$ cat src/rtl/ftdi_pkg.sv
// ftdi_pkg: state encoding, byte-enable constants and width check shared by the FT60x write master
package ftdi_pkg;
  typedef enum logic [1:0] {ST_IDLE, ST_BURST, ST_WAIT, ST_GAP} ftdi_state_e;
  localparam logic [3:0] FT_BE_ALL32 = 4'hF;
  localparam logic [1:0] FT_BE_ALL16 = 2'h3;
  localparam int FT_W16 = 16;
  localparam int FT_W32 = 32;
  function automatic bit ft_width_ok(input int w);
    return w == FT_W16 || w == FT_W32;
  endfunction
endpackage

$ cat src/rtl/ftdi_out_reg.sv
// ftdi_out_reg: single-word holding register with upstream ready and bus transfer detection
module ftdi_out_reg #(
  parameter int DATA_W = 32,
  parameter int BE_W = DATA_W / 8
) (
  input  logic              clk_in,
  input  logic              rst_in,
  input  logic [DATA_W-1:0] s_data_in,
  input  logic [BE_W-1:0]   s_be_in,
  input  logic              s_last_in,
  input  logic              s_valid_in,
  input  logic              hold_in,
  input  logic              wr_n_in,
  input  logic              txe_n_in,
  output logic              s_ready_out,
  output logic              xfer_out,
  output logic [DATA_W-1:0] data_out,
  output logic [BE_W-1:0]   be_out,
  output logic              last_out,
  output logic              ov_out
);
  logic [DATA_W-1:0] data_q;
  logic [BE_W-1:0] be_q;
  logic last_q, ov_q, load;
  assign xfer_out = !wr_n_in && !txe_n_in;
  assign s_ready_out = !hold_in && (!ov_q || xfer_out);
  assign load = s_valid_in && s_ready_out;
  assign data_out = data_q;
  assign be_out = be_q;
  assign last_out = last_q;
  assign ov_out = ov_q;
  // hold the word until the bus takes it; a same-cycle load replaces the one just sent
  always_ff @(posedge clk_in) begin
    if (rst_in) begin
      data_q <= '0;
      be_q <= '0;
      last_q <= 1'b0;
      ov_q <= 1'b0;
    end else begin
      if (load) begin
        data_q <= s_data_in;
        be_q <= s_be_in;
        last_q <= s_last_in;
      end
      ov_q <= load ? 1'b1 : xfer_out ? 1'b0 : ov_q;
    end
  end
endmodule

$ cat src/rtl/ftdi_write_master.sv
// ftdi_write_master: FT60x write-side burst sequencer; define FTDI_WR_STATS_EN to add transfer and stall counters
module ftdi_write_master
  import ftdi_pkg::*;
#(
  parameter int DATA_W = 32,
  parameter int MAX_BURST = 1024,
  parameter int GAP_CYC = 2,
  localparam int BE_W = DATA_W / 8
) (
  input  logic              clk_in,
  input  logic              rst_in,
  input  logic [DATA_W-1:0] s_data_in,
  input  logic [BE_W-1:0]   s_be_in,
  input  logic              s_last_in,
  input  logic              s_valid_in,
  output logic              s_ready_out,
  input  logic              txe_n_in,
  output logic [DATA_W-1:0] data_out,
  output logic [BE_W-1:0]   be_out,
  output logic              wr_n_out,
  output logic              data_oe_out,
  output logic [15:0]       burst_len_out
`ifdef FTDI_WR_STATS_EN
  ,
  output logic [31:0]       stat_words_out,
  output logic [31:0]       stat_stall_out
`endif
);
  localparam logic [15:0] MAX_L = 16'(MAX_BURST);
  localparam logic [3:0] GAP_L = 4'(GAP_CYC - 1);
  if (!ft_width_ok(DATA_W) || MAX_BURST < 1 || MAX_BURST > 65535 || GAP_CYC < 1 || GAP_CYC > 15) begin : g_bad_param
    $error("ftdi_write_master: illegal parameter value");
  end
  ftdi_state_e state_q, state_d;
  logic [15:0] cnt_q, cnt_d, cnt_inc;
  logic [3:0] gcnt_q, gcnt_d;
  logic ov, last, xfer, load;
  ftdi_out_reg #(.DATA_W(DATA_W), .BE_W(BE_W)) u_out (
    .clk_in(clk_in),
    .rst_in(rst_in),
    .s_data_in(s_data_in),
    .s_be_in(s_be_in),
    .s_last_in(s_last_in),
    .s_valid_in(s_valid_in),
    .hold_in(state_q == ST_GAP),
    .wr_n_in(wr_n_out),
    .txe_n_in(txe_n_in),
    .s_ready_out(s_ready_out),
    .xfer_out(xfer),
    .data_out(data_out),
    .be_out(be_out),
    .last_out(last),
    .ov_out(ov)
  );
  assign load = s_valid_in && s_ready_out;
  assign wr_n_out = !(state_q == ST_BURST && ov);
  assign data_oe_out = state_q != ST_IDLE;
  assign burst_len_out = cnt_q;
  assign cnt_inc = cnt_q == MAX_L ? cnt_q : cnt_q + 16'd1;
  // next state: burst sequencing, saturating word counter and gap timer
  always_comb begin
    state_d = state_q;
    cnt_d = cnt_q;
    gcnt_d = gcnt_q;
    case (state_q)
      ST_IDLE: if (ov && !txe_n_in) begin
        state_d = ST_BURST;
        cnt_d = '0;
      end
      ST_BURST: if (xfer) begin
        cnt_d = cnt_inc;
        if (last || cnt_inc == MAX_L) begin
          state_d = ST_GAP;
          gcnt_d = '0;
        end
      end else if (ov) state_d = ST_WAIT;
      else if (!load) state_d = ST_IDLE;
      ST_WAIT: if (!txe_n_in) state_d = ST_BURST;
      ST_GAP: if (gcnt_q == GAP_L) begin
        // the gap's last cycle doubles as the IDLE decision so the high time is exactly GAP_CYC
        state_d = ov && !txe_n_in ? ST_BURST : ST_IDLE;
        cnt_d = ov && !txe_n_in ? '0 : cnt_q;
      end else gcnt_d = gcnt_q + 4'd1;
      default: state_d = ST_IDLE;
    endcase
  end
  // state, counter and gap timer registers
  always_ff @(posedge clk_in) begin
    if (rst_in) begin
      state_q <= ST_IDLE;
      cnt_q <= '0;
      gcnt_q <= '0;
    end else begin
      state_q <= state_d;
      cnt_q <= cnt_d;
      gcnt_q <= gcnt_d;
    end
  end
`ifdef FTDI_WR_STATS_EN
  logic [31:0] words_q, stall_q;
  assign stat_words_out = words_q;
  assign stat_stall_out = stall_q;
  // free-running transfer and WAIT-cycle counters, wrapping modulo 2^32
  always_ff @(posedge clk_in) begin
    if (rst_in) begin
      words_q <= '0;
      stall_q <= '0;
    end else begin
      words_q <= words_q + {31'd0, xfer};
      stall_q <= stall_q + {31'd0, state_q == ST_WAIT};
    end
  end
`endif
endmodule
$ cat config.mk
export PLATFORM = asap7
export DESIGN_NAME = ftdi_write_master
export DESIGN_NICKNAME = d
export VERILOG_FILES = /design/src/rtl/ftdi_pkg.sv /design/src/rtl/ftdi_out_reg.sv /design/src/rtl/ftdi_write_master.sv
export SDC_FILE = /design/constraint.sdc
export NUM_CORES = 1
export LEC_CHECK = 0
export ABC_AREA = 1
export BUFFER_PORTS_ARGS = -buffer_cell BUFx3_ASAP7_75t_R
export CAP_MARGIN = 20
export CORE_MARGIN = 2
export CORE_UTILIZATION = 46
export CORNER = TC
export DETAILED_ROUTE_END_ITERATION = 7
export PLACE_DENSITY = 0.73
export SETUP_SLACK_MARGIN = 10.0
export SLEW_MARGIN = 20
export SYNTH_ARGS = -nofsm -noshare
export SYNTH_HDL_FRONTEND = slang
export SYNTH_SLANG_ARGS = --single-unit
$ cat constraint.sdc
# times in ps, capacitances in fF
create_clock -name clk_in -period 860 [get_ports clk_in]
set_input_delay 86 -clock clk_in [delete_from_list [all_inputs] [get_ports clk_in]]
set_output_delay 86 -clock clk_in [all_outputs]
set_load 5 [all_outputs]
==> run_summary.xml, run 1 <==
<?xml version="1.0" encoding="UTF-8"?>
<metrics>
  <group name="finish">
    <metric name="syn2layout_area_growth" unit="%">19.6</metric>
    <metric name="final_cells" unit="">604</metric>
    <metric name="layout.cells.most_common_list" unit="">BUFx3_ASAP7_75t_R (97), INVx1_ASAP7_75t_R (77), OA21x2_ASAP7_75t_R (74)</metric>
    <metric name="antenna_cells" unit="">0</metric>
    <metric name="layout_commonest_cell" unit="">BUFx3_ASAP7_75t_R</metric>
    <metric name="final_net_count" unit="">564</metric>
    <metric name="design_area" unit="sq um">61.3</metric>
    <metric name="final_layout_size_suffix_gt1_frac" unit="">0.455</metric>
    <metric name="fill_cells" unit="">591</metric>
  </group>
  <group name="global_route">
    <metric name="wire_length_of_the_first_global_routing_pass" unit="um">1790</metric>
    <metric name="globalRouteTotalUtil" unit="">0.0656</metric>
    <metric name="grt_overflow_total" unit="">0</metric>
    <metric name="grt_start_max_net_pins" unit="">56</metric>
    <metric name="first_global_vias" unit="">3650</metric>
  </group>
  <group name="die">
    <metric name="initial_core_utilization" unit="">0.476</metric>
    <metric name="coreArea" unit="sq um">107</metric>
    <metric name="num_io_pins" unit="">96</metric>
    <metric name="area_of_the_die" unit="sq um">212</metric>
    <metric name="die_height" unit="um">14.6</metric>
    <metric name="rows" unit="">38</metric>
    <metric name="die_width" unit="um">14.6</metric>
  </group>
  <group name="sta">
    <metric name="relSlewSlack" unit="">0.555</metric>
    <metric name="final-hold-violation-count" unit="">0</metric>
    <metric name="final.min_clock_period" unit="ps">414</metric>
    <metric name="rsz0062_at_grt" unit="">false</metric>
    <metric name="finalMaxSlewViolations" unit="">0</metric>
    <metric name="period_share" unit="">0.482</metric>
    <metric name="clock_skew" unit="ps">6.36</metric>
    <metric name="max_freq" unit="GHz">2.41</metric>
    <metric name="worst-slew-pin-transition" unit="ps">142</metric>
    <metric name="setup_total_negative_slack" unit="ps">0</metric>
    <metric name="count_of_final_setup_violators" unit="">0</metric>
  </group>
  <group name="worst_setup_path">
    <metric name="timing.critical_path.to_type" unit="">flop</metric>
    <metric name="required" unit="ps">911</metric>
    <metric name="maximum_fanout_encountered_on_the_critical_timing_path" unit="">38</metric>
    <metric name="rr_endpoint" unit="">u_out.last_out$_SDFFE_PP0P_</metric>
    <metric name="worst_flop_to_flop_path_startpoint" unit="">state_q[0]$_SDFFE_PP0P_</metric>
    <metric name="setup.worst_path.class" unit="">reg -&gt; reg</metric>
    <metric name="timing.critical_path.arrival" unit="ps">466</metric>
    <metric name="rr_worst_depth" unit="">10</metric>
    <metric name="worst-r2r-setup-slack" unit="ps">446</metric>
    <metric name="worstSetupStartpointType" unit="">flop</metric>
  </group>
  <group name="synthesis">
    <metric name="synthesis_stage_register_bit_count" unit="">60</metric>
    <metric name="synth_fp_nets" unit="">480</metric>
    <metric name="post_synth_fa_ha_maj_area_fraction" unit="">0</metric>
    <metric name="synth_top_area_share" unit="">0.342</metric>
    <metric name="synth_ff_type" unit="">DFFHQNx1_ASAP7_75t_R</metric>
    <metric name="library_cell_occupying_the_most_area_in_the_post_synthesis_netlist" unit="">DFFHQNx1_ASAP7_75t_R</metric>
    <metric name="ys_seq_area_frac" unit="">0.342</metric>
    <metric name="synth-xor-area-share" unit="">0.0347</metric>
    <metric name="asyncSetResetFlopFracSynth" unit="">0</metric>
    <metric name="ys.warnings.count" unit="">1</metric>
    <metric name="syn_inst" unit="">439</metric>
    <metric name="synth.distinct_cells" unit="">25</metric>
    <metric name="synth_top_cells_by_area" unit="">DFFHQNx1_ASAP7_75t_R (34%), OA21x2_ASAP7_75t_R (15%), NOR2x1_ASAP7_75t_R (7.9%)</metric>
    <metric name="syn_area_per_cell" unit="sq um">0.117</metric>
    <metric name="synth_simple_gate_area_frac" unit="">0.260</metric>
    <metric name="synth_compound_area_frac" unit="">0.257</metric>
    <metric name="combinational_family_with_the_most_area_after_synthesis" unit="">simple AND/OR/NAND/NOR gates</metric>
    <metric name="mappedNetlistArea" unit="sq um">51.2</metric>
  </group>
  <group name="cts">
    <metric name="h-tree-depth" unit="">3</metric>
    <metric name="cts.path.max_buffers" unit="">2</metric>
    <metric name="post_cts_resize_count" unit="">0</metric>
    <metric name="clockRootBuffer" unit="">BUFx2_ASAP7_75t_R</metric>
    <metric name="clock_pin_slew_worst_setup_and_hold_paths" unit="ps">35</metric>
    <metric name="cts_post_setup_buffers_inserted" unit="">0</metric>
    <metric name="cts.hold.buffers_added" unit="">0</metric>
    <metric name="cts_tree" unit="">done</metric>
    <metric name="insertion_delay" unit="ps">65</metric>
    <metric name="number_of_cts_inserted_buffers" unit="">9</metric>
    <metric name="cts.sinks" unit="">60</metric>
  </group>
  <group name="min_path">
    <metric name="min_path_type" unit="">in -&gt; reg</metric>
    <metric name="end_point_of_the_most_critical_hold_path" unit="">gcnt_q[2]$_SDFFE_PP0P_</metric>
    <metric name="hold_path_depth" unit="">2</metric>
    <metric name="min_from" unit="">rst_in</metric>
  </group>
  <group name="drt">
    <metric name="detailroute.wirelength.m4" unit="um">143</metric>
    <metric name="post_detailed_routing_wire_length" unit="um">1160</metric>
    <metric name="detailroute.wirelength.m3" unit="um">512</metric>
    <metric name="m2Wirelength" unit="um">423</metric>
    <metric name="first_iter_violations" unit="">54</metric>
    <metric name="drt-pass1-iter-count" unit="">3</metric>
    <metric name="vias" unit="">3785</metric>
    <metric name="antenna_left" unit="">0</metric>
    <metric name="via_per_inst" unit="">6.27</metric>
    <metric name="detail_route.drc_violations" unit="">0</metric>
    <metric name="detailed_route_wire_length_per_cell" unit="um">1.91</metric>
  </group>
  <group name="run">
    <metric name="max-cap-violations" unit="">0</metric>
  </group>
  <group name="placement">
    <metric name="placement.io_buffers" unit="">95</metric>
    <metric name="dpl_cell_area" unit="sq um">59.9</metric>
    <metric name="routabilityCongestion" unit="">0.545</metric>
    <metric name="place.detailed.hpwl" unit="um">904</metric>
    <metric name="numPlacedInstances" unit="">588</metric>
  </group>
  <group name="power_and_ir_drop">
    <metric name="static-leakage-power" unit="nW">61.2</metric>
    <metric name="power_per_cell_area" unit="mW/mm^2">2970</metric>
    <metric name="ir_worst_vdd" unit="uV">1150</metric>
    <metric name="p_total" unit="mW">0.182</metric>
  </group>
  <group name="run_status">
    <metric name="outcome" unit="">complete, no violations</metric>
  </group>
</metrics>
## flip-flops by register name, indices dropped and copies added (netlist names)
name            cells
burst_len_out      16
gcnt_q              4
u_out.last_out      1
u_out.be_out        4
u_out.data_out     32
u_out.ov_out        1
state_q             2
## layout make-up
class	instances	area, sq um	share of cell area
Clock buffer	11	0.889	0.0145
Clock inverter	5	0.423	0.00690
Inverter	79	3.48	0.0569
Multi-Input combinational cell	276	28.3	0.461
Sequential cell	60	17.5	0.286
Tap cell	76	2.22	0.0362
Timing Repair Buffer	97	8.49	0.139
## cell families after synthesis
group,count (synthesis)
AO/OA/AOI/OAI,124
XOR/XNOR,11
buffers and inverters,103
flip-flops,60
AND/OR/NAND/NOR,141
## synth_stat cells (all sizes together), types with 3 or more instances
cell type,n
OAI21,15
AOI21,14
AND3,4
NAND2,43
XOR2,10
BUF,24
OR3,3
AO21,8
AND2,33
DFFHQN,60
NAND3,3
AO32,12
NOR3,5
NOR2,50
OA21,74
INV,79
## routing by layer
| metal | global-route usage | part of all wire |
|---|---|---|
| M2 | 0.129 | 0.37 |
| M6 | 0 | 0 |
| M7 | 0 | 0 |
| M4 | 0.0435 | 0.12 |
| M3 | 0.120 | 0.44 |
| M5 | 0.0316 | 0.065 |
## how the worst max path moves through the flow
| stage | start | end | cells past startpoint |
|---|---|---|---|
| floorplan | txe_n_in | u_out.be_out[3]$_SDFFE_PP0P_ | 10 |
| global placement | txe_n_in | u_out.last_out$_SDFFE_PP0P_ | 11 |
| finish | state_q[0]$_SDFFE_PP0P_ | u_out.last_out$_SDFFE_PP0P_ | 10 |
| CTS | state_q[0]$_SDFFE_PP0P_ | u_out.last_out$_SDFFE_PP0P_ | 10 |
| detailed placement | txe_n_in | u_out.last_out$_SDFFE_PP0P_ | 11 |
| global route | state_q[0]$_SDFFE_PP0P_ | u_out.last_out$_SDFFE_PP0P_ | 10 |
## per-stage QoR
| stage | setup WS, ps | hold slack, ps | utilization |
|---|---|---|---|
| 3_3_place_gp | 424 | 71.0 | 0.558 |
| 6_report | 446 | 32.7 | 0.570 |
| 2_1_floorplan | 505 | 68.6 | - |
| 3_5_place_dp | 419 | 71.9 | 0.558 |
| 5_1_grt | 427 | 29.2 | 0.570 |
| 4_1_cts | 447 | 30.8 | 0.570 |
## report_power, final
part | total (mW) | leakage [nW] | internal (mW) | switching [mW]
sequential | 0.0894 | 13.4 | 0.0877 | 0.00168
combinational | 0.0414 | 46.4 | 0.0194 | 0.0219
clock | 0.0510 | 1.37 | 0.0175 | 0.0335
## critical path: stages (launching register included)
cell	delay, ps
DFFHQNx1_ASAP7_75t_R	71
INVx1_ASAP7_75t_R	31
NAND2x1_ASAP7_75t_R	24
NOR2x2_ASAP7_75t_R	28
NOR2x1_ASAP7_75t_R	21
NOR2x1_ASAP7_75t_R	17
AND2x2_ASAP7_75t_R	74
INVx1_ASAP7_75t_R	26
BUFx3_ASAP7_75t_R	51
NAND2x1_ASAP7_75t_R	22
OA211x2_ASAP7_75t_R	29
(Power assumes the default switching activity.)
==> inputs of run 2 (changes only) <==
Settings changed: PLACE_DENSITY 0.73 to 0.76.
Clock period 860 ps to 334 ps, I/O delays scaled along.
==> run 2 against run 1 <==
The flow now finishes with violations (setup timing). Largest power group unchanged. Highest routed layer unchanged. Power grew to 3.0 times the previous value. Core utilization is 9.3 points higher. Combinational power grew to 3.0 times the previous value.
==> run_summary.xml, run 2 (synthesis gave the netlist of run 1 again) <==
<?xml version="1.0" encoding="UTF-8"?>
<metrics>
  <group name="global_route">
    <metric name="first_global_vias" unit="">4048</metric>
    <metric name="wire_length_of_the_first_global_routing_pass" unit="um">1950</metric>
    <metric name="globalRoutem3Util" unit="">0.140</metric>
    <metric name="global_route.usage.m2" unit="">0.136</metric>
    <metric name="globalRouteTotalUtil" unit="">0.0707</metric>
    <metric name="most_crowded_layer_after_global_routing" unit="">M3</metric>
    <metric name="grt_start_max_net_pins" unit="">42</metric>
    <metric name="grt_overflow_total" unit="">0</metric>
    <metric name="grt_util_m4" unit="">0.0450</metric>
  </group>
  <group name="sta">
    <metric name="setup_total_negative_slack" unit="ps">-1.32</metric>
    <metric name="clock_skew" unit="ps">6.72</metric>
    <metric name="finalMaxSlewViolations" unit="">0</metric>
    <metric name="final.hold.worst_slack" unit="ps">12.1</metric>
    <metric name="final-hold-violation-count" unit="">0</metric>
    <metric name="worst-slew-pin-transition" unit="ps">107</metric>
    <metric name="max_freq" unit="GHz">2.98</metric>
    <metric name="relSlewSlack" unit="">0.665</metric>
    <metric name="rsz0062_at_grt" unit="">true</metric>
    <metric name="period_share" unit="">1.00</metric>
    <metric name="final.min_clock_period" unit="ps">335</metric>
    <metric name="slack_of_the_critical_path" unit="ps">-1.32</metric>
    <metric name="count_of_final_setup_violators" unit="">1</metric>
  </group>
  <group name="drt">
    <metric name="drt-pass1-iter-count" unit="">4</metric>
    <metric name="vias" unit="">4366</metric>
    <metric name="antenna_left" unit="">0</metric>
    <metric name="m2Wirelength" unit="um">447</metric>
    <metric name="detailed_route_wire_length_per_cell" unit="um">1.84</metric>
    <metric name="detail_route.drc_violations" unit="">0</metric>
    <metric name="post_detailed_routing_wire_length" unit="um">1310</metric>
    <metric name="detailroute.wirelength.m3" unit="um">644</metric>
    <metric name="detailroute.wirelength.m4" unit="um">164</metric>
    <metric name="first_iter_violations" unit="">93</metric>
    <metric name="via_per_inst" unit="">6.13</metric>
  </group>
  <group name="placement">
    <metric name="placement.io_buffers" unit="">95</metric>
    <metric name="routabilityCongestion" unit="">0.554</metric>
    <metric name="place.detailed.hpwl" unit="um">926</metric>
  </group>
  <group name="worst_setup_path">
    <metric name="worst_flop_to_flop_path_startpoint" unit="">burst_len_out[7]$_SDFFE_PP0P_</metric>
    <metric name="worst-r2r-setup-slack" unit="ps">-1</metric>
    <metric name="critical-path-max-stage-delay" unit="ps">74</metric>
    <metric name="worstSetupStartpointType" unit="">flop</metric>
    <metric name="maximum_fanout_encountered_on_the_critical_timing_path" unit="">6</metric>
    <metric name="rr_endpoint" unit="">state_q[1]$_SDFFE_PP0P_</metric>
    <metric name="rr_worst_depth" unit="">11</metric>
    <metric name="timing.critical_path.to_type" unit="">flop</metric>
    <metric name="critical_path_s_slowest_cell" unit="">DFFHQNx1_ASAP7_75t_R</metric>
    <metric name="required" unit="ps">394</metric>
    <metric name="timing.critical_path.arrival" unit="ps">396</metric>
    <metric name="cp_cell_sequence" unit="">NOR2x1 -&gt; NAND2x2 -&gt; NOR2x2 -&gt; XOR2x2 -&gt; NOR2x1 -&gt; NAND3x1 -&gt; NOR2x1 -&gt; AOI21x1 -&gt; AOI21x1 -&gt; NAND2x1 -&gt; AOI21x1</metric>
    <metric name="setup.worst_path.class" unit="">reg -&gt; reg</metric>
  </group>
  <group name="finish">
    <metric name="layout.cells.most_common_list" unit="">BUFx3_ASAP7_75t_R (126), BUFx2_ASAP7_75t_R (84), INVx1_ASAP7_75t_R (74), OA21x2_ASAP7_75t_R (74), DFFHQNx1_ASAP7_75t_R (60)</metric>
    <metric name="syn2layout_area_growth" unit="%">39.1</metric>
    <metric name="final_layout_size_suffix_gt1_frac" unit="">0.563</metric>
    <metric name="post-route-util" unit="">0.663</metric>
    <metric name="max_ffs_per_register" unit="">32</metric>
    <metric name="layout_commonest_cell" unit="">BUFx3_ASAP7_75t_R</metric>
    <metric name="antenna_cells" unit="">0</metric>
    <metric name="final_net_count" unit="">672</metric>
  </group>
  <group name="power_and_ir_drop">
    <metric name="power_per_cell_area" unit="mW/mm^2">7590</metric>
    <metric name="static-leakage-power" unit="nW">74.9</metric>
    <metric name="ir_worst_vdd" unit="uV">3520</metric>
    <metric name="p_total" unit="mW">0.540</metric>
  </group>
  <group name="min_path">
    <metric name="min_from" unit="">s_last_in</metric>
    <metric name="hold_path_depth" unit="">3</metric>
    <metric name="end_point_of_the_most_critical_hold_path" unit="">u_out.last_out$_SDFFE_PP0P_</metric>
    <metric name="min_path_type" unit="">in -&gt; reg</metric>
  </group>
  <group name="run_status">
    <metric name="violations_in_the_final_reports" unit="">setup timing</metric>
    <metric name="outcome" unit="">finished with violations</metric>
  </group>
  <group name="die">
    <metric name="die_height" unit="um">14.6</metric>
    <metric name="initial_core_utilization" unit="">0.476</metric>
    <metric name="die_width" unit="um">14.6</metric>
    <metric name="rows" unit="">38</metric>
    <metric name="area_of_the_die" unit="sq um">212</metric>
    <metric name="coreArea" unit="sq um">107</metric>
    <metric name="num_io_pins" unit="">96</metric>
  </group>
  <group name="cts">
    <metric name="clockRootBuffer" unit="">BUFx2_ASAP7_75t_R</metric>
    <metric name="number_of_cts_inserted_buffers" unit="">9</metric>
    <metric name="h-tree-depth" unit="">3</metric>
    <metric name="cts_tree" unit="">done</metric>
    <metric name="insertion_delay" unit="ps">66</metric>
    <metric name="clock_pin_slew_worst_setup_and_hold_paths" unit="ps">37</metric>
    <metric name="cts.sinks" unit="">60</metric>
    <metric name="cts.path.max_buffers" unit="">2</metric>
  </group>
  <group name="run">
    <metric name="max-cap-violations" unit="">0</metric>
  </group>
</metrics>
[run 2: report_power, final]
group / switching, mW / internal [mW] / total, mW / leakage (nW)
combinational: 0.0629 / 0.0628 / 0.126 / 58.9
clock: 0.0910 / 0.0939 / 0.185 / 2.55
sequential: 0.00388 / 0.226 / 0.230 / 13.4
[run 2: metal layers]
metal	vias to the layer above	part of all wire
M1	1761	-
M2	2270	0.34
M3	270	0.49
M4	65	0.12
M5	0	0.043
M6	0	0
M7	-	0
[run 2: cell type report]
class | instances | area, sq um
inverters | 79 | 3.53
multi-input cells | 276 | 28.8
well taps | 76 | 2.22
flip-flops and latches | 60 | 17.5
clock buffers | 11 | 1.53
repair buffers | 205 | 17.0
fillers | 514 | 36.2
clock inverters | 5 | 0.642
[run 2: how the worst max path moves through the flow]
stage          slack, ps                           end                           from  depth (start not counted)
3_5_place_dp           8        gcnt_q[1]$_SDFFE_PP0P_  burst_len_out[6]$_SDFFE_PP0P_                         10
4_1_cts                7       state_q[1]$_SDFFE_PP0P_  burst_len_out[0]$_SDFFE_PP0P_                         12
2_1_floorplan         10  u_out.be_out[3]$_SDFFE_PP0P_        state_q[0]$_SDFFE_PP0P_                         10
3_3_place_gp          12        gcnt_q[1]$_SDFFE_PP0P_  burst_len_out[6]$_SDFFE_PP0P_                         10
6_report              -1       state_q[1]$_SDFFE_PP0P_  burst_len_out[7]$_SDFFE_PP0P_                         11
5_1_grt              -10       state_q[1]$_SDFFE_PP0P_  burst_len_out[7]$_SDFFE_PP0P_                         11
[run 2: critical path: cells and delay by family (launching register included)]
family	cells	cell delay [ps]
compound gates	3	68
flops	1	74
xor+xnor	1	42
simple gates	7	143
[run 2: timing repair]
action | CTS | global route
endpoints found under the setup margin | 7 | 43
hold endpoints to repair | 42 | 18
pin swaps | 1 | 16
hold buffers | 57 | 18
gates resized for setup | 2 | 8
setup buffers | 5 | 6
[run 2: per-stage QoR]
| step | instances | setup slack, ps | cell area, sq um |
|---|---|---|---|
| 4_1_cts | 688 | 7.24 | 68.9 |
| 3_3_place_gp | 610 | 12.3 | 62.0 |
| 2_1_floorplan | 439 | 9.66 | 51.4 |
| 3_5_place_dp | 610 | 7.71 | 62.0 |
| 5_1_grt | 712 | -9.94 | 71.2 |
| 6_report | 712 | -1.32 | 71.2 |
